Note: the PDK is modified. The flow below ran on IHP SG13G2 with a modified .lib file, in which the cells' delays, pin capacitances and power were randomly rescaled. The results are therefore not those of the original IHP SG13G2. The other PDK files (.lef, .gds, wire RC) are unchanged.

==> config.mk <==
export PLATFORM = ihp-sg13g2
export DESIGN_NAME = rf_operand_seq
export DESIGN_NICKNAME = d
export VERILOG_FILES = /design/src/rtl/rf_operand_seq.sv
export SDC_FILE = /design/constraint.sdc
export NUM_CORES = 1
export LEC_CHECK = 0
export BUFFER_PORTS_ARGS = -buffer_cell sg13g2_buf_4
export CAP_MARGIN = 30
export CELL_PAD_IN_SITES_DETAIL_PLACEMENT = 1
export CELL_PAD_IN_SITES_GLOBAL_PLACEMENT = 2
export CORE_UTILIZATION = 30
export CTS_CLUSTER_SIZE = 8
export DETAILED_ROUTE_END_ITERATION = 10
export LIB_FILES = /design/modified/sg13g2_stdcell_typ_1p20V_25C.lib
export MAX_ROUTING_LAYER = Metal4
export PLACE_DENSITY = 0.94
export SKIP_LAST_GASP = 1
export SYNTH_ARGS = -nofsm -noshare
export SYNTH_HDL_FRONTEND = slang
export SYNTH_SLANG_ARGS = --single-unit
export TNS_END_PERCENT = 5
==> constraint.sdc <==
create_clock -name clk -period 2.35 [get_ports clk]
set_clock_uncertainty 0.1 [all_clocks]
set_input_delay 0.47 -clock clk [delete_from_list [all_inputs] [get_ports clk]]
set_output_delay 0.47 -clock clk [all_outputs]
set_load 0.005 [all_outputs]
==> src/rtl/rf_operand_seq.sv <==
// Operand-fetch sequencer sitting between an issue stage and a 2R1W register file.
// Retries a read once when a writeback hits the same index on the read edge.
module rf_operand_seq (
  input  logic        clk,
  input  logic        rst,
  input  logic        req_valid,
  output logic        req_ready,
  input  logic [4:0]  req_rs1,
  input  logic [4:0]  req_rs2,
  output logic        op_valid,
  input  logic        op_ready,
  output logic [31:0] op_a,
  output logic [31:0] op_b,
  input  logic        wb_valid,
  output logic        wb_ready,
  input  logic [4:0]  wb_rd,
  input  logic [31:0] wb_data,
  output logic [4:0]  ra1,
  output logic [4:0]  ra2,
  output logic [4:0]  wa1,
  output logic [31:0] wd1,
  output logic        we,
  input  logic [31:0] rd1,
  input  logic [31:0] rd2
);

  localparam logic [1:0] IDLE = 2'd0;
  localparam logic [1:0] WAIT = 2'd1;
  localparam logic [1:0] HOLD = 2'd2;

  logic [1:0]  state_q, state_d;
  logic [4:0]  rs1_q, rs1_d, rs2_q, rs2_d;
  logic [31:0] op_a_q, op_a_d, op_b_q, op_b_d;
  logic        coll_q, coll_d;
  logic        take_req;

  // A new request can be taken from IDLE, or from HOLD when the consumer drains.
  assign take_req = (state_q == IDLE) || ((state_q == HOLD) && op_ready);

  assign req_ready = !rst && take_req;
  assign ra1       = take_req ? req_rs1 : rs1_q;
  assign ra2       = take_req ? req_rs2 : rs2_q;

  // Writes are held off only in the retry cycle so the re-issued read sees stable data.
  assign wb_ready  = !rst && !((state_q == WAIT) && coll_q);
  assign we        = wb_valid && wb_ready && (wb_rd != 5'd0);
  assign wa1       = wb_rd;
  assign wd1       = wb_data;

  assign op_valid  = !rst && (state_q == HOLD);
  assign op_a      = op_a_q;
  assign op_b      = op_b_q;

  always_comb begin
    state_d = state_q;
    rs1_d   = rs1_q;
    rs2_d   = rs2_q;
    op_a_d  = op_a_q;
    op_b_d  = op_b_q;
    coll_d  = we && ((wa1 == ra1) || (wa1 == ra2));
    case (state_q)
      IDLE: begin
        if (req_valid) begin
          rs1_d   = req_rs1;
          rs2_d   = req_rs2;
          state_d = WAIT;
        end
      end
      WAIT: begin
        if (!coll_q) begin
          op_a_d  = (rs1_q == 5'd0) ? 32'd0 : rd1;
          op_b_d  = (rs2_q == 5'd0) ? 32'd0 : rd2;
          state_d = HOLD;
        end
      end
      HOLD: begin
        if (op_ready) begin
          if (req_valid) begin
            rs1_d   = req_rs1;
            rs2_d   = req_rs2;
            state_d = WAIT;
          end else begin
            state_d = IDLE;
          end
        end
      end
      default: state_d = IDLE;
    endcase
  end

  always_ff @(posedge clk) begin
    if (rst) begin
      state_q <= IDLE;
      rs1_q   <= 5'd0;
      rs2_q   <= 5'd0;
      op_a_q  <= 32'd0;
      op_b_q  <= 32'd0;
      coll_q  <= 1'b0;
    end else begin
      state_q <= state_d;
      rs1_q   <= rs1_d;
      rs2_q   <= rs2_d;
      op_a_q  <= op_a_d;
      op_b_q  <= op_b_d;
      coll_q  <= coll_d;
    end
  end

endmodule
==> ihp-sg13g2_excerpts/config.mk <==
# Excerpt of ihp-sg13g2/config.mk
# A value set with ?= is a default, which the design's own settings replace.
export DONT_USE_CELLS += \
sg13g2_lgcp_1 \
sg13g2_sighold \
sg13g2_slgcp_1 \
sg13g2_dfrbp_2
export IO_PLACER_V ?= Metal2
export IO_PLACER_H ?= Metal3
export CORE_MARGIN ?= 17.5
export PLACE_DENSITY ?= 0.65
export MIN_ROUTING_LAYER    ?= Metal2
export MAX_ROUTING_LAYER    ?= Metal5
==> ihp-sg13g2_excerpts/tech.lef <==
# Excerpt of ihp-sg13g2/lef/sg13g2_tech.lef
LAYER Metal1
  TYPE ROUTING ;
  DIRECTION HORIZONTAL ;
  PITCH 0.42 ;
  WIDTH 0.16 ;
END Metal1
LAYER Metal2
  TYPE ROUTING ;
  DIRECTION VERTICAL ;
  PITCH 0.48 ;
  WIDTH 0.20 ;
END Metal2
LAYER Metal3
  TYPE ROUTING ;
  DIRECTION HORIZONTAL ;
  PITCH 0.42 ;
  WIDTH 0.20 ;
END Metal3
LAYER Metal4
  TYPE ROUTING ;
  DIRECTION VERTICAL ;
  PITCH 0.48 ;
  WIDTH 0.20 ;
END Metal4
LAYER Metal5
  TYPE ROUTING ;
  DIRECTION HORIZONTAL ;
  PITCH 0.42 ;
  WIDTH 0.20 ;
END Metal5
# Excerpt of ihp-sg13g2/lef/sg13g2_stdcell.lef
SITE CoreSite
  CLASS CORE ;
  SIZE 0.48 BY 3.78 ;
END CoreSite
==> ihp-sg13g2_excerpts/setRC.tcl <==
# Excerpt of ihp-sg13g2/setRC.tcl
# kohm/um and pF/um, for estimates until the routed wires are extracted.
set_layer_rc -layer Metal2 -resistance 2.53519E-03 -capacitance 1.69121E-04
set_layer_rc -layer Metal3 -resistance 1.54329E-03 -capacitance 1.82832E-04
set_layer_rc -layer Metal4 -resistance 6.31424E-04 -capacitance 1.66454E-04
set_layer_rc -layer Metal5 -resistance 6.84051E-04 -capacitance 8.57431E-05
set_wire_rc -signal -resistance 2.07259E-03 -capacitance 1.73072E-04
set_wire_rc -clock -resistance 2.48603E-03 -capacitance 1.44812E-04
==> ihp-sg13g2_excerpts/modified/cells.lib <==
/* modified .lib (not the original values) */
/* Excerpt of the modified library that the flow read. It holds, for a selection of cell families,
   the type with the most total area after synthesis of run 1. It also covers part of the worst
   setup path after layout of run 1. Delay tables are given for some arcs of that path, cut to the
   rows and columns near its slews and loads. Where several tables fit an arc's edges, the slowest
   sets its delay; tables that set no delay on this path are left out. The other tables are samples,
   cut to their first index points. Other cells, attributes and tables are omitted. */
/* /design/modified/sg13g2_stdcell_typ_1p20V_25C.lib (modified) */
library (sg13g2_stdcell_typ_1p20V_25C) {
  delay_model : table_lookup;
  capacitive_load_unit (1,pf);
  leakage_power_unit : "1pW";
  time_unit : "1ns";
  voltage_unit : "1V";
  nom_voltage : 1.2;
  power_lut_template (POWER_7x7ds1) {
    variable_1 : input_transition_time;
    variable_2 : total_output_net_capacitance;
  }
  lu_table_template (TIMING_DELAY_7x7ds1) {
    variable_1 : input_net_transition;
    variable_2 : total_output_net_capacitance;
  }
  power_lut_template (passive_POWER_7x1ds1) {
    variable_1 : input_transition_time;
  }
  cell (sg13g2_a22oi_1) {
    area : 10.8486;
    cell_leakage_power : 102.76;
    pin (Y) {
      direction : "output";
      function : "!((A1*A2)+(B1*B2))";
      max_capacitance : 0.3;
      timing () {
        related_pin : "A1";
        timing_sense : negative_unate;
        timing_type : combinational;
        cell_rise (TIMING_DELAY_7x7ds1) {
          index_1 ("0.0186, 0.0966");
          index_2 ("0.001, 0.0234, 0.039");
          values ( \
            "0.0319044, 0.109474, 0.162687", \
            "0.0483965, 0.129125, 0.182558" \
          );
        }
      }
      internal_power () {
        related_pin : "B2";
        rise_power (POWER_7x7ds1) {
          index_1 ("0.0186, 0.0966");
          index_2 ("0.001, 0.0234, 0.039");
          values ( \
            "0.00180286, 0.0019731, 0.00196488", \
            "0.00161837, 0.00181556, 0.00185766" \
          );
        }
      }
    }
    pin (A1) {
      direction : "input";
      capacitance : 0.00273118;
    }
    pin (A2) {
      direction : "input";
      capacitance : 0.00272421;
    }
    pin (B1) {
      direction : "input";
      capacitance : 0.00267333;
    }
    pin (B2) {
      direction : "input";
      capacitance : 0.00265354;
    }
  }
  cell (sg13g2_and3_1) {
    area : 12.7008;
    cell_leakage_power : 120.263;
    pin (X) {
      direction : "output";
      function : "(A*B*C)";
      max_capacitance : 0.3;
      timing () {
        related_pin : "A";
        timing_sense : positive_unate;
        timing_type : combinational;
        cell_rise (TIMING_DELAY_7x7ds1) {
          index_1 ("0.0186, 0.0966, 0.174");
          index_2 ("0.001, 0.0234");
          values ( \
            "0.0728193, 0.134061", \
            "0.098577, 0.160233", \
            "0.117328, 0.180227" \
          );
        }
      }
    }
    pin (A) {
      direction : "input";
      capacitance : 0.00261179;
    }
    pin (B) {
      direction : "input";
      capacitance : 0.00258984;
    }
    pin (C) {
      direction : "input";
      capacitance : 0.00259815;
    }
  }
  cell (sg13g2_buf_1) {
    area : 7.2576;
    cell_leakage_power : 55.1585;
    pin (X) {
      direction : "output";
      function : "A";
      max_capacitance : 0.3;
      timing () {
        related_pin : "A";
        timing_sense : positive_unate;
        timing_type : combinational;
        cell_rise (TIMING_DELAY_7x7ds1) {
          index_1 ("0.0186, 0.0966, 0.174");
          index_2 ("0.0234, 0.039, 0.0648");
          values ( \
            "0.10609, 0.14618, 0.212353", \
            "0.13729, 0.177445, 0.243515", \
            "0.157117, 0.197196, 0.263377" \
          );
        }
        cell_fall (TIMING_DELAY_7x7ds1) {
          index_1 ("0.0186, 0.0966, 0.174");
          index_2 ("0.0234, 0.039");
          values ( \
            "0.0992597, 0.131352", \
            "0.130765, 0.162918", \
            "0.150387, 0.18264" \
          );
        }
      }
    }
    pin (A) {
      direction : "input";
      capacitance : 0.00239919;
    }
  }
  cell (sg13g2_buf_4) {
    area : 14.5152;
    pin (X) {
      direction : "output";
      function : "A";
      max_capacitance : 1.2;
      timing () {
        related_pin : "A";
        timing_sense : positive_unate;
        timing_type : combinational;
        cell_fall (TIMING_DELAY_7x7ds1) {
          index_1 ("0.0186, 0.0966");
          index_2 ("0.001, 0.0936, 0.156");
          values ( \
            "0.057449, 0.116514, 0.149094", \
            "0.0918575, 0.151851, 0.184575" \
          );
        }
      }
    }
    pin (A) {
      direction : "input";
      capacitance : 0.00392428;
    }
  }
  cell (sg13g2_dfrbpq_1) {
    area : 48.9888;
    cell_leakage_power : 270.573;
    pin (Q) {
      direction : "output";
      function : "IQ";
      max_capacitance : 0.3;
      timing () {
        related_pin : "CLK";
        timing_sense : non_unate;
        timing_type : rising_edge;
        cell_fall (TIMING_DELAY_7x7ds1) {
          index_1 ("0.0186, 0.0966");
          index_2 ("0.0234, 0.039");
          values ( \
            "0.161021, 0.187673", \
            "0.190077, 0.216834" \
          );
        }
      }
    }
    pin (CLK) {
      direction : "input";
      capacitance : 0.00249271;
      internal_power () {
        rise_power (passive_POWER_7x1ds1) {
          index_1 ("0.0186, 0.0966");
          values ( \
            "0.00872697, 0.0084218" \
          );
        }
      }
    }
    pin (D) {
      direction : "input";
      capacitance : 0.00127766;
    }
    pin (RESET_B) {
      direction : "input";
      capacitance : 0.00457799;
    }
    ff (IQ,IQN) {
      clear : "RESET_B'";
      clocked_on : "CLK";
      next_state : "D";
    }
  }
  cell (sg13g2_inv_1) {
    area : 5.4432;
    cell_leakage_power : 27.0914;
    pin (Y) {
      direction : "output";
      function : "!(A)";
      max_capacitance : 0.3;
      timing () {
        related_pin : "A";
        timing_sense : negative_unate;
        timing_type : combinational;
        cell_rise (TIMING_DELAY_7x7ds1) {
          index_1 ("0.0186, 0.0966");
          index_2 ("0.001, 0.0234");
          values ( \
            "0.0150122, 0.0619747", \
            "0.0290784, 0.0929867" \
          );
        }
      }
    }
    pin (A) {
      direction : "input";
      capacitance : 0.00338359;
    }
  }
  cell (sg13g2_mux2_1) {
    area : 18.144;
    cell_leakage_power : 197.071;
    pin (X) {
      direction : "output";
      function : "(!S*A0)+(S*A1)";
      max_capacitance : 0.3;
      timing () {
        related_pin : "S";
        timing_sense : negative_unate;
        timing_type : combinational;
        when : "(A0 * !A1)";
        cell_fall (TIMING_DELAY_7x7ds1) {
          index_1 ("0.0966, 0.174, 0.3294");
          index_2 ("0.001, 0.0234");
          values ( \
            "0.185751, 0.257037", \
            "0.208727, 0.279885", \
            "0.241685, 0.312944" \
          );
        }
      }
    }
    pin (A0) {
      direction : "input";
      capacitance : 0.00247469;
    }
    pin (A1) {
      direction : "input";
      capacitance : 0.0025673;
    }
    pin (S) {
      direction : "input";
      capacitance : 0.00449478;
    }
  }
  cell (sg13g2_nand2b_1) {
    area : 9.072;
    cell_leakage_power : 82.3155;
    pin (Y) {
      direction : "output";
      function : "!(!A_N*B)";
      max_capacitance : 0.3;
      timing () {
        related_pin : "A_N";
        timing_sense : positive_unate;
        timing_type : combinational;
        cell_rise (TIMING_DELAY_7x7ds1) {
          index_1 ("0.0186, 0.0966");
          index_2 ("0.001, 0.0234");
          values ( \
            "0.0338584, 0.0764159", \
            "0.0555367, 0.0984653" \
          );
        }
      }
    }
    pin (A_N) {
      direction : "input";
      capacitance : 0.00230945;
    }
    pin (B) {
      direction : "input";
      capacitance : 0.00311613;
    }
  }
  cell (sg13g2_nor2_1) {
    area : 7.2576;
    cell_leakage_power : 65.5096;
    pin (Y) {
      direction : "output";
      function : "!(A+B)";
      max_capacitance : 0.3;
      internal_power () {
        related_pin : "B";
        rise_power (POWER_7x7ds1) {
          index_1 ("0.0186, 0.0966");
          index_2 ("0.001, 0.0234");
          values ( \
            "0.00171762, 0.00203889", \
            "0.00165348, 0.00184412" \
          );
        }
      }
    }
    pin (A) {
      direction : "input";
      capacitance : 0.00291905;
    }
    pin (B) {
      direction : "input";
      capacitance : 0.0028023;
    }
  }
  cell (sg13g2_nor2_2) {
    area : 10.8864;
    pin (Y) {
      direction : "output";
      function : "!(A+B)";
      max_capacitance : 0.3;
      timing () {
        related_pin : "A";
        timing_sense : negative_unate;
        timing_type : combinational;
        cell_rise (TIMING_DELAY_7x7ds1) {
          index_1 ("0.0186, 0.0966, 0.174");
          index_2 ("0.001, 0.0234");
          values ( \
            "0.0354551, 0.0955827", \
            "0.0564553, 0.123208", \
            "0.0671314, 0.144657" \
          );
        }
      }
    }
    pin (A) {
      direction : "input";
      capacitance : 0.00557119;
    }
    pin (B) {
      direction : "input";
      capacitance : 0.00538015;
    }
  }
  cell (sg13g2_o21ai_1) {
    area : 9.072;
    cell_leakage_power : 84.8488;
    pin (Y) {
      direction : "output";
      function : "!((A1+A2)*B1)";
      max_capacitance : 0.3;
      timing () {
        related_pin : "A1";
        timing_sense : negative_unate;
        timing_type : combinational;
        cell_rise (TIMING_DELAY_7x7ds1) {
          index_1 ("0.0186, 0.0966, 0.174");
          index_2 ("0.001, 0.0234, 0.039");
          values ( \
            "0.0541416, 0.181138, 0.268097", \
            "0.0772321, 0.207386, 0.294574", \
            "0.092246, 0.22985, 0.317357" \
          );
        }
      }
    }
    pin (A1) {
      direction : "input";
      capacitance : 0.00337155;
    }
    pin (A2) {
      direction : "input";
      capacitance : 0.0033406;
    }
    pin (B1) {
      direction : "input";
      capacitance : 0.00320963;
    }
  }
  cell (sg13g2_or4_1) {
    area : 14.5152;
    cell_leakage_power : 60.8134;
    pin (X) {
      direction : "output";
      function : "(A+B+C+D)";
      max_capacitance : 0.3;
      timing () {
        related_pin : "A";
        timing_sense : positive_unate;
        timing_type : combinational;
        cell_rise (TIMING_DELAY_7x7ds1) {
          index_1 ("0.0186, 0.0966");
          index_2 ("0.001, 0.0234");
          values ( \
            "0.0709275, 0.144051", \
            "0.116162, 0.189124" \
          );
        }
      }
    }
    pin (A) {
      direction : "input";
      capacitance : 0.00235494;
    }
    pin (B) {
      direction : "input";
      capacitance : 0.00227241;
    }
    pin (C) {
      direction : "input";
      capacitance : 0.00224259;
    }
    pin (D) {
      direction : "input";
      capacitance : 0.00216788;
    }
  }
  cell (sg13g2_tiehi) {
    area : 7.2576;
    cell_leakage_power : 30.1944;
    pin (L_HI) {
      direction : "output";
      function : "1";
    }
  }
  cell (sg13g2_xor2_1) {
    area : 14.5152;
    cell_leakage_power : 116.435;
    pin (X) {
      direction : "output";
      function : "(A^B)";
      max_capacitance : 0.3;
      timing () {
        related_pin : "A";
        timing_sense : non_unate;
        timing_type : combinational;
        cell_rise (TIMING_DELAY_7x7ds1) {
          index_1 ("0.0186, 0.0966");
          index_2 ("0.001, 0.0234");
          values ( \
            "0.0546154, 0.17732", \
            "0.0812258, 0.208103" \
          );
        }
      }
    }
    pin (A) {
      direction : "input";
      capacitance : 0.00557291;
    }
    pin (B) {
      direction : "input";
      capacitance : 0.00498154;
    }
  }
}
(results with the modified .lib)
* Cells and area after synthesis of run 1, for the excerpt's cell types *
instances and area
  cell type                      count  total area (µm²)
  dfrbpq_1                       77     3,772.1
  a22oi_1                        66     716.0
  nor2_1                         74     537.1
  buf_1                          45     326.6
  nand2b_1                       17     154.2
  xor2_1                         8      116.1
  mux2_1                         6      108.9
  o21ai_1                        5      45.4
  inv_1                          8      43.5
  or4_1                          3      43.5
  and3_1                         3      38.1
  buf_4                          1      14.5
  nor2_2                         1      10.9
  tiehi                          1      7.3
  types not in the excerpt (17)  72     818.3
  all cells                      387    6,752.5

* Cell delays on the worst setup path of the routed design of run 1 *
With extracted wires. A load is pins plus wire; the timer also models wire resistance, so a delay can differ from the table's value at that load.

launch
  path type = reg2out
  clock arrival at the launching flip-flop = 0.2658 ns

arc by arc
  cell type  timing arc  edge in and out  input wire delay (ns)  input transition (ns)  fanout  output load (pF)  arc delay (ns)
  dfrbpq_1   CLK->Q      rise->fall       0.0000                 0.0250                 7       0.0378            0.1876
  buf_1      A->X        fall->fall       0.0007                 0.0931                 5       0.0241            0.1306
  nor2_2     A->Y        fall->rise       0.0003                 0.0747                 3       0.0117            0.0816
  buf_1      A->X        rise->rise       0.0001                 0.0610                 8       0.0485            0.1871
  mux2_1     S->X        rise->fall       0.0011                 0.1862                 1       0.0068            0.2296
  buf_4      A->X        fall->fall       0.0001                 0.0485                 1       0.0088            0.0756

end of the path
  arrival time = 1.1604 ns
  data required time = 1.7800 ns
  setup slack = 0.6196 ns

(results with the modified .lib)
==> results of run 1 <==
-- worst max path at each step --
stage / start / to / slack (ns) / cells past startpoint
final: state_q[0] / ra2[0] / 0.62 / 5
after global routing: state_q[0] / op_b[3] / 0.53 / 9
after CTS: state_q[0] / ra2[0] / 0.62 / 5
after detailed placement: op_ready / ra2[0] / 0.64 / 6
after global placement: op_ready / ra2[0] / 0.66 / 6
after floorplan: wb_rd[2] / we / 0.92 / 4
-- sequential cells by signal, indices dropped and copies added (netlist names) --
name,flops
coll_q,1
state_q,2
rs1_q,5
rs2_q,5
op_b,32
op_a,32
-- placed cells by master, fill, tap and decap left out, types with 4 or more instances in the layout --
master    synthesis  layout
buf_4             1     166
dfrbpq_1         77      77
tiehi             1      77
nor2_1           74      74
a22oi_1          66      66
buf_1            45      32
nand2b_1         17      17
buf_16            0      16
a21oi_1          15      15
nand2_1          12      12
inv_1             8       8
xor2_1            8       8
mux2_1            6       6
o21ai_1           5       5
nor4_1            5       5
a221oi_1          4       4
buf_2             9       4
-- kinds of logic after synthesis --
family	count (synthesis)	share of synthesized area [%]
buf+inv	71	9.458
other cells	1	0.1075
flops	77	55.86
simple gates	128	15.85
xor+xnor	10	2.150
mux	6	1.612
compound gates	94	14.96
-- area by class of cell --
cell class | instances | share of cell area, %
multi-input cells | 238 | 23.03
flip-flops and latches | 77 | 37.18
inverters | 9 | 0.5007
clock buffers | 20 | 7.654
tie cells | 77 | 5.508
repair buffers | 199 | 26.13
-- per-stage QoR --
step / worst slack, ns / utilization, % / std cells / hold slack, ns / area [um^2]
floorplan: 0.9181 / - / 463 / 0.1044 / 7307
global placement: 0.6627 / 42.44 / 600 / 0.1206 / 9370
detailed placement: 0.6390 / 42.44 / 600 / 0.1248 / 9370
CTS: 0.6229 / 45.96 / 620 / 0.1300 / 10150
global route: 0.5329 / 45.96 / 620 / 0.1416 / 10150
finish: 0.6196 / 45.96 / 620 / 0.1284 / 10150
-- worst max-delay path, cell delays in order (launching register included) --
cell and delay (ns):
dfrbpq_1 0.19, buf_1 0.13, nor2_2 0.08, buf_1 0.19, mux2_1 0.23, buf_4 0.08
-- layer usage --
layer	routed length, um	vias up
Metal3	8036	42
Metal5	0	-
Metal4	276	0
Metal1	-	1759
Metal2	10010	1521
-- where the power goes --
group | internal [mW] | total (mW) | switching (mW)
clock network | 0.873 | 1.30 | 0.430
logic | 0.173 | 0.344 | 0.171
registers | 1.47 | 1.50 | 0.0304
total | 2.52 | 3.15 | 0.631
-- synth_stat cells, drive strengths merged, types with 3 or more instances --
cell and count:
dfrbpq 77, nor2 75, a22oi 66, buf 62
nand2b 18, a21oi 17, nand2 12, inv 9
xor2 8, mux2 6, nor4 5, o21ai 5
a221oi 4, nor3 4, and3 3, or2 3
or4 3
==> metrics.md, run 1 <==
| Metric | Value |
|---|---|
| Fill cells | `1498` |
| Setup slack, reg-to-reg | `0.73 ns` |
| Port bufs | `166` |
| Crit. End Element | `primary output` |
| Metal2 Usage GRT | `18.05%` |
| Synth cell types | `31` |
| DRC errors left | `0` |
| Final slew viol count | `0` |
| Sequential share of the synthesized area | `55.86%` |
| Hold Vio Cnt, Final | `0` |
| RR Startpoint | `state_q[0]` |
| Fmax | `577.9 MHz` |
| Metal4 GRT Util | `0.2881%` |
| Hold Path Sink | `op_b[27]` |
| Crit Reg-Reg Endpoint | `op_b[3]` |
| Hold path cells | `2` |
| Num rows | `39` |
| GRT Total Usage | `10.02%` |
| Initial antenna violation count | `0` |
| Area growth from synthesis to layout | `50.20%` |
| Clk sink count | `77` |
| Metal3 usage | `11.34%` |
| Initial Util | `30.60%` |
| Clock buffer depth | `2` |
| Post-CTS Hold Fix Bufs | `0` |
| Proportion of layout cells with a drive suffix above 1 | `31.45%` |
| Layer with the highest usage | `Metal2` |
| Total number of vias | `3322` |
| Critical Path Fanout Max | `8` |
| Core area | `22080 um^2` |
| Top post-synthesis cells by area | `dfrbpq_1 (56%), a22oi_1 (11%), nor2_1 (8.0%)` |
| RD Place Congestion | `0.6914` |
| Die ar. | `34250 um^2` |
| Yosys warns | `1` |
| Worst hold path startpoint | `op_b[27]` |
| Post-Syn Area | `6755 um^2` |
| Leak Pwr | `404.6 nW` |
| Synth area leader | `dfrbpq_1` |
| Post-synth top area share | `55.86%` |
| H-Tree Level Count | `4` |
| Avg Synthesized Cell Area | `17.45 um^2` |
| Type of the tightest min-delay check | `reg -> reg` |
| Sequential cell area | `3772 um^2` |
| Largest net degree at the start of global routing | `17` |
| Final Cycle Share | `73.64%` |
| Post-route ant nets | `0` |
| N_diodes | `0` |
| Max-fanout violation count | `1` |
| Crit Path Category | `reg -> out` |
| WL per Instance | `29.55 um` |
| Reg2Reg Depth | `9` |
| Crit path arrival time | `1.16 ns` |
| TritonCTS Buffers | `17` |
| CP required | `1.78 ns` |
| Final HPWL DP | `15.10 mm` |
| Max-cap violations | `0` |
| Global-route wire length before repair | `27.83 mm` |
| Slew Limit Headroom | `86.11%` |
| Final Critical Period | `1.730 ns` |
| DRT iter0 DRCs | `111` |
| Status | `complete, but fails checks` |
| Number of global-route vias before repair | `3771` |
| Tap cells | `0` |
| Footprint of the multi-input gates | `2337 um^2` |
| Final #Nets | `735` |
| Failing checks | `fanout limit` |
| Die W | `185.1 um` |
| Number of synthesized register bits | `77` |
| Via density | `5.358` |
| Slew @ Worst Pin | `0.3484 ns` |
| RSZ-0062 raised after global routing | `false` |
| Grt total ovfl | `0` |
| Die height | `185.1 um` |
| Latest clock arrival within the worst-skew pair | `0.27 ns` |
| Ys flop type | `dfrbpq_1` |
| Synth Instances | `387` |
| Final setup viols | `0` |
| Fin Setup TNS | `0 ns` |
| Final wirelength | `18.32 mm` |
| Cts repair resizes | `0` |
| CTS tree | `built` |
| Clock-pin slew on the worst setup and hold paths | `0.03 ns` |
| Tot Pwr | `3.147 mW` |
| Startpoint types | `flip-flop` |
| Clk root buf | `buf_8` |
| Io pins | `231` |
| Worst VDD drop | `0.004987 V` |
| Post-CTS Setup Repair Bufs | `0` |
| Power density of the placed cells | `310.2 nW/um^2` |
| Drt pass-1 iters | `4` |
(Power assumes the default switching activity.)
==> run 2, diff against run 1 <==
--- a/config.mk
+++ b/config.mk
@@ -5,16 +5,17 @@
 export SDC_FILE = /design/constraint.sdc
 export NUM_CORES = 1
 export LEC_CHECK = 0
+export ABC_AREA = 1
 export BUFFER_PORTS_ARGS = -buffer_cell sg13g2_buf_4
 export CAP_MARGIN = 30
 export CELL_PAD_IN_SITES_DETAIL_PLACEMENT = 1
 export CELL_PAD_IN_SITES_GLOBAL_PLACEMENT = 2
-export CORE_UTILIZATION = 30
+export CORE_UTILIZATION = 27
 export CTS_CLUSTER_SIZE = 8
 export DETAILED_ROUTE_END_ITERATION = 10
 export LIB_FILES = /design/modified/sg13g2_stdcell_typ_1p20V_25C.lib
 export MAX_ROUTING_LAYER = Metal4
-export PLACE_DENSITY = 0.94
+export PLACE_DENSITY = 0.88
 export SKIP_LAST_GASP = 1
 export SYNTH_ARGS = -nofsm -noshare
 export SYNTH_HDL_FRONTEND = slang
==> constraint.sdc (replaced) <==
create_clock -name clk -period 1.8 [get_ports clk]
set_clock_uncertainty 0.1 [all_clocks]
set_input_delay 0.36 -clock clk [delete_from_list [all_inputs] [get_ports clk]]
set_output_delay 0.36 -clock clk [all_outputs]
set_load 0.005 [all_outputs]
(results with the modified .lib)
==> run 2 against run 1 <==
  * Synthesized area grew 3.5%
  * Critical path depth grew 1
  * Combinational power grew 65%
  * Sequential share of layout area shrank 1.5 points
  * Sequential power grew 35%
  * Final area grew 4.3%
  * Via count grew 10%
  * Largest power group unchanged
  * Synthesized cell count grew 22%
  * The run still ends with fanout limit unresolved
  * Worst hold slack lost 0.025 ns
==> metrics.md, run 2 <==
| Metric | Value |
|---|---|
| Post-Syn Area | `6993 um^2 (was 6755 um^2)` |
| Post-route ant nets | `0 (unchanged)` |
| Global-route wire length before repair | `29.48 mm (was 27.83 mm)` |
| Grt total ovfl | `0 (unchanged)` |
| Die W | `195.9 um (was 185.1 um)` |
| Setup crit start | `state_q[1] (was state_q[0])` |
| Tap cells | `0 (unchanged)` |
| Die height | `195.9 um (was 185.1 um)` |
| RD Place Congestion | `0.6809 (was 0.6914)` |
| Most frequent cells in the layout | `buf_4 (169), nand2_1 (111), a21oi_1 (81), dfrbpq_1 (77), tiehi (77) (was buf_4 (166), dfrbpq_1 (77), tiehi (77), nor2_1 (74), a22oi_1 (66))` |
| Critical Path Fanout Max | `8 (unchanged)` |
| Max-fanout violation count | `1 (unchanged)` |
| Via density | `5.136 (was 5.358)` |
| Clock-pin slew on the worst setup and hold paths | `0.02 ns (was 0.03 ns)` |
| Post-synth top area share | `53.94% (was 55.86%)` |
| DRT iter0 DRCs | `153 (was 111)` |
| Proportion of layout cells with a drive suffix above 1 | `27.31% (was 31.45%)` |
| Final worst setup slack | `0.4047 ns (was 0.6196 ns)` |
| Yosys warns | `1 (unchanged)` |
| Core area | `25450 um^2 (was 22080 um^2)` |
| RSZ-0062 raised after global routing | `false (unchanged)` |
| Synth area leader | `dfrbpq_1 (unchanged)` |
| Logic pwr share | `13.3% (was 10.9%)` |
| Commonest non-fill, non-tap cell in the layout | `buf_4 (unchanged)` |
| Number of synthesized register bits | `77 (unchanged)` |
| CP Capture Point | `ra2[4] (was ra2[0])` |
| Final Critical Period | `1.395 ns` |
| Number of global-route vias before repair | `4216 (was 3771)` |
| Crit path arrival time | `0.94 ns (was 1.16 ns)` |
| Cts repair resizes | `0 (unchanged)` |
| Crit Path Category | `reg -> out (unchanged)` |
| Num rows | `42 (was 39)` |
| Fin Setup TNS | `0 ns (unchanged)` |
| Most frequent cells after synthesis | `nand2_1 (111), a21oi_1 (81), dfrbpq_1 (77), o21ai_1 (74), buf_1 (58) (was dfrbpq_1 (77), nor2_1 (74), a22oi_1 (66), buf_1 (45), nand2b_1 (17))` |
| Startpoint types | `flip-flop (unchanged)` |
| Switching Share | `21.43% (was 20.06%)` |
| Fill cells | `1809 (was 1498)` |
| Most frequent cell after synthesis | `nand2_1 (was dfrbpq_1)` |
| TritonCTS Buffers | `17 (unchanged)` |
| Synth cell types | `19 (was 31)` |
| Final Cycle Share | `77.52%` |
| Avg Synthesized Cell Area | `14.82 um^2 (was 17.45 um^2)` |
| Leak Pwr | `495.1 nW (was 404.6 nW)` |
| Clk sink count | `77 (unchanged)` |
| Crit path cell chain | `nand2_1 -> nand2_1 -> buf_1 -> nand2_1 -> nand2_1 -> buf_4 (was buf_1 -> nor2_2 -> buf_1 -> mux2_1 -> buf_4)` |
| Fmax | `716.7 MHz` |
| Cell family with most CP delay | `simple AND/OR/NAND/NOR gates (was buffers and inverters)` |
| Type of the tightest min-delay check | `in -> reg (was reg -> reg)` |
| Hold Slack | `0.1037 ns (was 0.1284 ns)` |
| RR Startpoint | `state_q[0] (unchanged)` |
| Die ar. | `38390 um^2 (was 34250 um^2)` |
| Final #Nets | `829 (was 735)` |
| Synth Instances | `472 (was 387)` |
| Final HPWL DP | `16.17 mm (was 15.10 mm)` |
| Post-CTS Hold Fix Bufs | `0 (unchanged)` |
| Ys flop type | `dfrbpq_1 (unchanged)` |
| Crit. End Element | `primary output (unchanged)` |
| Final wirelength | `19.14 mm (was 18.32 mm)` |
| GRT Total Usage | `9.365% (was 10.02%)` |
| Initial Util | `27.47% (was 30.60%)` |
| Status | `complete, but fails checks (unchanged)` |
| Slew @ Worst Pin | `0.4618 ns (was 0.3484 ns)` |
| Failing checks | `fanout limit (unchanged)` |
| Worst VDD drop | `0.01487 V (was 0.004987 V)` |
| Initial antenna violation count | `0 (unchanged)` |
| Clk pwr share | `39.7% (was 41.4%)` |
| Hold Vio Cnt, Final | `0 (unchanged)` |
| Critical path's most frequent cell | `nand2_1 (was buf_1)` |
| Sequential share of the synthesized area | `53.94% (was 55.86%)` |
| N_diodes | `0 (unchanged)` |
| Worst path bufs/invs | `2 (was 3)` |
| Setup WS pre-CTS | `0.4029 ns (was 0.6390 ns)` |
| CP Depth | `6 (was 5)` |
| Max-cap violations | `0 (unchanged)` |
| Flop pwr share | `47.0% (was 47.6%)` |
| Clk root buf | `buf_8 (unchanged)` |
| Crit Reg-Reg Endpoint | `op_b[18] (was op_b[3])` |
| Slew Limit Headroom | `81.58% (was 86.11%)` |
| Clock buffer depth | `2 (unchanged)` |
| Setup slack, reg-to-reg | `0.55 ns (was 0.73 ns)` |
| CTS tree | `built (unchanged)` |
| CP peak stage delay | `0.17 ns (was 0.23 ns)` |
| P_sw | `918.2 uW (was 631.5 uW)` |
| Largest net degree at the start of global routing | `17 (unchanged)` |
| CP required | `1.34 ns (was 1.78 ns)` |
| Area growth from synthesis to layout | `51.38% (was 50.20%)` |
| Slowest cell on the critical path | `dfrbpq_1 (was mux2_1)` |
| Latest clock arrival within the worst-skew pair | `0.27 ns (about the same)` |
| Top post-synthesis cells by area | `dfrbpq_1 (54%), nand2_1 (12%), a21oi_1 (11%) (was dfrbpq_1 (56%), a22oi_1 (11%), nor2_1 (8.0%))` |
| Drt pass-1 iters | `4 (unchanged)` |
| Internal Power | `3.366 mW (was 2.515 mW)` |
| H-Tree Level Count | `4 (unchanged)` |
| DRC errors left | `0 (unchanged)` |
| Total number of vias | `3667 (was 3322)` |
| Port bufs | `166 (unchanged)` |
| Io pins | `231 (unchanged)` |
| Final setup viols | `0 (unchanged)` |
| Reg2Reg Depth | `6 (was 9)` |
| Final slew viol count | `0 (unchanged)` |
| Post-CTS Setup Repair Bufs | `0 (unchanged)` |
| WL per Instance | `26.80 um (was 29.55 um)` |
| Power density of the placed cells | `404.8 nW/um^2 (was 310.2 nW/um^2)` |
## run 2: area by class of cell
| cell class | instances | area [um^2] | area share [%] |
|---|---|---|---|
| flip-flops and latches | 77 | 3772 | 35.64 |
| repair buffers | 217 | 2823 | 26.67 |
| multi-input cells | 300 | 2527 | 23.88 |
| clock buffers | 20 | 776.6 | 7.336 |
| tie cells | 77 | 558.8 | 5.279 |
| inverters | 23 | 127.0 | 1.200 |
## run 2: stage by stage
step | instance area [um^2] | power, mW | util (%) | std cells
4_1_cts | 10590 | 4.345 | 41.59 | 714
6_report | 10590 | 4.285 | 41.59 | 714
5_1_grt | 10590 | 4.488 | 41.59 | 714
3_3_place_gp | 9809 | 2.586 | 38.54 | 694
3_5_place_dp | 9809 | 2.608 | 38.54 | 694
2_1_floorplan | 7544 | 2.265 | - | 548
## run 2: power groups by stage
stage                     Sequential (mW)  Clock, mW  Combinational, mW
final                                2.02       1.70              0.568
after global routing                 2.02       1.82              0.645
after detailed placement             2.03          0              0.578
after floorplan                      2.01          0              0.252
after CTS                            2.02       1.75              0.580
after global placement               2.03          0              0.559
## run 2: logic make-up after synthesis
| group | count (synthesis) | share of synthesized area [%] |
|---|---|---|
| compound gates | 155 | 20.11 |
| simple gates | 144 | 15.83 |
| buf+inv | 94 | 9.808 |
| flops | 77 | 53.94 |
| xor+xnor | 1 | 0.2076 |
| other cells | 1 | 0.1038 |
## run 2: worst min path at each step
stage             start  cells after the start    endpoint
2_1_floorplan  rs1_q[3]                      2    rs1_q[3]
6_report            rst                      2  state_q[0]
3_3_place_gp   rs2_q[2]                      2    rs2_q[2]
3_5_place_dp   rs1_q[3]                      2    rs1_q[3]
5_1_grt             rst                      2  state_q[0]
4_1_cts             rst                      2  state_q[0]
## run 2: worst register-to-register path, stage by stage, from the launching register on
cell and delay, ns:
dfrbpq_1 0.16, inv_2 0.04, nor3_2 0.36, buf_4 0.23, buf_1 0.14, o21ai_1 0.07, a21oi_1 0.04
## run 2: per-layer routing
metal / GRT usage [%] / wire, um / part of all wire (%)
Metal5: - / 0 / 0
Metal4: 0.1390 / 77 / 0.40
Metal3: 10.21 / 8105 / 42
Metal2: 17.49 / 10950 / 57
==> run 3, diff against run 2 <==
==> constraint.sdc (replaced) <==
create_clock -name clk -period 1.3 [get_ports clk]
set_clock_uncertainty 0.1 [all_clocks]
set_input_delay 0.26 -clock clk [delete_from_list [all_inputs] [get_ports clk]]
set_output_delay 0.26 -clock clk [all_outputs]
set_load 0.005 [all_outputs]
(results with the modified .lib)
==> run 3 against run 2 <==
  * The run still ends with fanout limit unresolved
  * Critical path depth unchanged
  * Clock-buffer cell count unchanged
  * Sequential cell count unchanged
  * Largest power group unchanged
==> metrics.md, run 3 (synthesis results as in run 2) <==
| Metric | Value |
|---|---|
| Max-cap violations | `0 (unchanged)` |
| Crit Path Category | `reg -> out (unchanged)` |
| Num rows | `42 (unchanged)` |
| Tot Pwr | `6.070 mW (was 4.285 mW)` |
| Final #Nets | `897 (was 829)` |
| Failing checks | `fanout limit (unchanged)` |
| Die ar. | `38390 um^2 (unchanged)` |
| Final Instance Area | `11600 um^2 (was 10590 um^2)` |
| Fmax | `834.7 MHz` |
| Clock-pin slew on the worst setup and hold paths | `0.03 ns (was 0.02 ns)` |
| RSZ-0062 raised after global routing | `false (unchanged)` |
| CP required | `0.94 ns (was 1.34 ns)` |
| Non-Filler Instances | `782 (was 714)` |
| Routed wl Metal4 | `343 um (was 77 um)` |
| Clock buffer depth | `2 (unchanged)` |
| Crit. End Element | `primary output (unchanged)` |
| Io pins | `231 (unchanged)` |
| DRC errors left | `0 (unchanged)` |
| Max-fanout violation count | `1 (unchanged)` |
| Startpoint types | `flip-flop (unchanged)` |
| Clk root buf | `buf_8 (unchanged)` |
| Most frequent cells in the layout | `buf_4 (167), nand2_1 (110), a21oi_1 (80), tiehi (77), dfrbpq_1 (76) (was buf_4 (169), nand2_1 (111), a21oi_1 (81), dfrbpq_1 (77), tiehi (77))` |
| Leak Pwr | `465.2 nW (was 495.1 nW)` |
| Clk sink count | `77 (unchanged)` |
| Total number of vias | `4019 (was 3667)` |
| WL per Instance | `26.71 um (was 26.80 um)` |
| Final setup viols | `0 (unchanged)` |
| Power density of the placed cells | `523.4 nW/um^2 (was 404.8 nW/um^2)` |
| GRT Total Usage | `9.796% (was 9.365%)` |
| DRT iter0 DRCs | `170 (was 153)` |
| Largest net degree at the start of global routing | `17 (unchanged)` |
| Port bufs | `166 (unchanged)` |
| Final wirelength | `20.89 mm (was 19.14 mm)` |
| Area growth from synthesis to layout | `65.85% (was 51.38%)` |
| Worst VDD drop | `0.007185 V (was 0.01487 V)` |
| Global-route wire length before repair | `30.77 mm (was 29.48 mm)` |
| Final worst setup slack | `0.1019 ns (was 0.4047 ns)` |
| Placed Instances | `707 (was 694)` |
| Post-DP Area | `9907 um^2 (was 9809 um^2)` |
| Fill cells | `1781 (was 1809)` |
| Die height | `195.9 um (unchanged)` |
| Initial antenna violation count | `0 (unchanged)` |
| Initial Util | `27.47% (unchanged)` |
| Proportion of layout cells with a drive suffix above 1 | `25.70% (was 27.31%)` |
| Routed Metal2 length | `12.26 mm (was 10.95 mm)` |
| Fin Setup TNS | `0 ns (unchanged)` |
| Final Cycle Share | `92.16%` |
| WL Metal3 | `8.282 mm (was 8.105 mm)` |
| H-Tree Level Count | `4 (unchanged)` |
| Slew @ Worst Pin | `0.2124 ns (was 0.4618 ns)` |
| Via density | `5.139 (was 5.136)` |
| Post-CTS Setup Repair Bufs | `0 (unchanged)` |
| N_diodes | `0 (unchanged)` |
| Final slew viol count | `0 (unchanged)` |
| Commonest non-fill, non-tap cell in the layout | `buf_4 (unchanged)` |
| Final HPWL DP | `16.10 mm (was 16.17 mm)` |
| Latest clock arrival within the worst-skew pair | `0.27 ns (about the same)` |
| Tap cells | `0 (unchanged)` |
| Crit path arrival time | `0.84 ns (was 0.94 ns)` |
| Critical Path Fanout Max | `8 (unchanged)` |
| Die W | `195.9 um (unchanged)` |
| CTS tree | `built (unchanged)` |
| Drt pass-1 iters | `4 (unchanged)` |
| Final core utilization | `45.57% (was 41.59%)` |
| Setup WS pre-CTS | `0.1172 ns (was 0.4029 ns)` |
| Grt total ovfl | `0 (unchanged)` |
| Hold Slack | `0.01600 ns (was 0.1037 ns)` |
| TritonCTS Buffers | `17 (unchanged)` |
| Final Critical Period | `1.198 ns` |
| Type of the tightest min-delay check | `in -> reg (unchanged)` |
| Core area | `25450 um^2 (unchanged)` |
| Slew Limit Headroom | `91.53% (was 81.58%)` |
| Post-route ant nets | `0 (unchanged)` |
| Hold Vio Cnt, Final | `0 (unchanged)` |
| Number of global-route vias before repair | `4334 (was 4216)` |
| Status | `complete, but fails checks (unchanged)` |
| RD Place Congestion | `0.6893 (was 0.6809)` |
run 3: changes by cell type in the layout (fill, tap and decap cells not counted):
cell,delta
buf_8,+1
buf_4,-2
dfrbpq_2,+1
nand2_2,+1
dlygate4sd3_1,+55
dfrbpq_1,-1
buf_1,+10
a21oi_2,+1
nand2_1,-1
buf_2,+4
a21oi_1,-1
run 3: worst paths after layout:
kind	cells after the start	slack, ns	from	endpoint
worst max-delay path	6	0.10	state_q[1]	ra1[2]
worst min-delay path	3	0.02	rd1[17]	op_a[17]
worst max register to register	7	0.28	state_q[0]	op_b[19]
worst min register to register	2	0.12	rs2_q[2]	rs2_q[2]
run 3: metal layers:
metal	part of all wire, %	global-route usage, %	up-vias
Metal3	40	10.38	60
Metal2	59	18.70	1823
Metal5	0	-	-
Metal1	-	-	2136
Metal4	1.6	0.1390	0
run 3: area by class of cell:
class / instances / area [um^2] / area share [%]
repair buffers: 285 / 3825 / 32.98
flip-flops and latches: 77 / 3774 / 32.54
inverters: 23 / 127.0 / 1.095
multi-input cells: 300 / 2537 / 21.87
tie cells: 77 / 558.8 / 4.819
clock buffers: 20 / 776.6 / 6.696
run 3: timing repair:
item                                    CTS  global route
hold buffers                             40            15
gates resized for setup                   0             4
endpoints found under the setup margin    0             7
hold endpoints to repair                 41            15
run 3: critical path, stage by stage (launching register included):
cell and delay (ns):
dfrbpq_2 0.16, nand2_1 0.07, nand2_2 0.05, buf_4 0.11, nand2_1 0.05, nand2_1 0.04, buf_4 0.08
run 3: where the power goes:
group / internal (mW) / switching, mW
clock network: 1.58 / 0.789
registers: 2.71 / 0.0764
logic: 0.454 / 0.457
total: 4.75 / 1.32
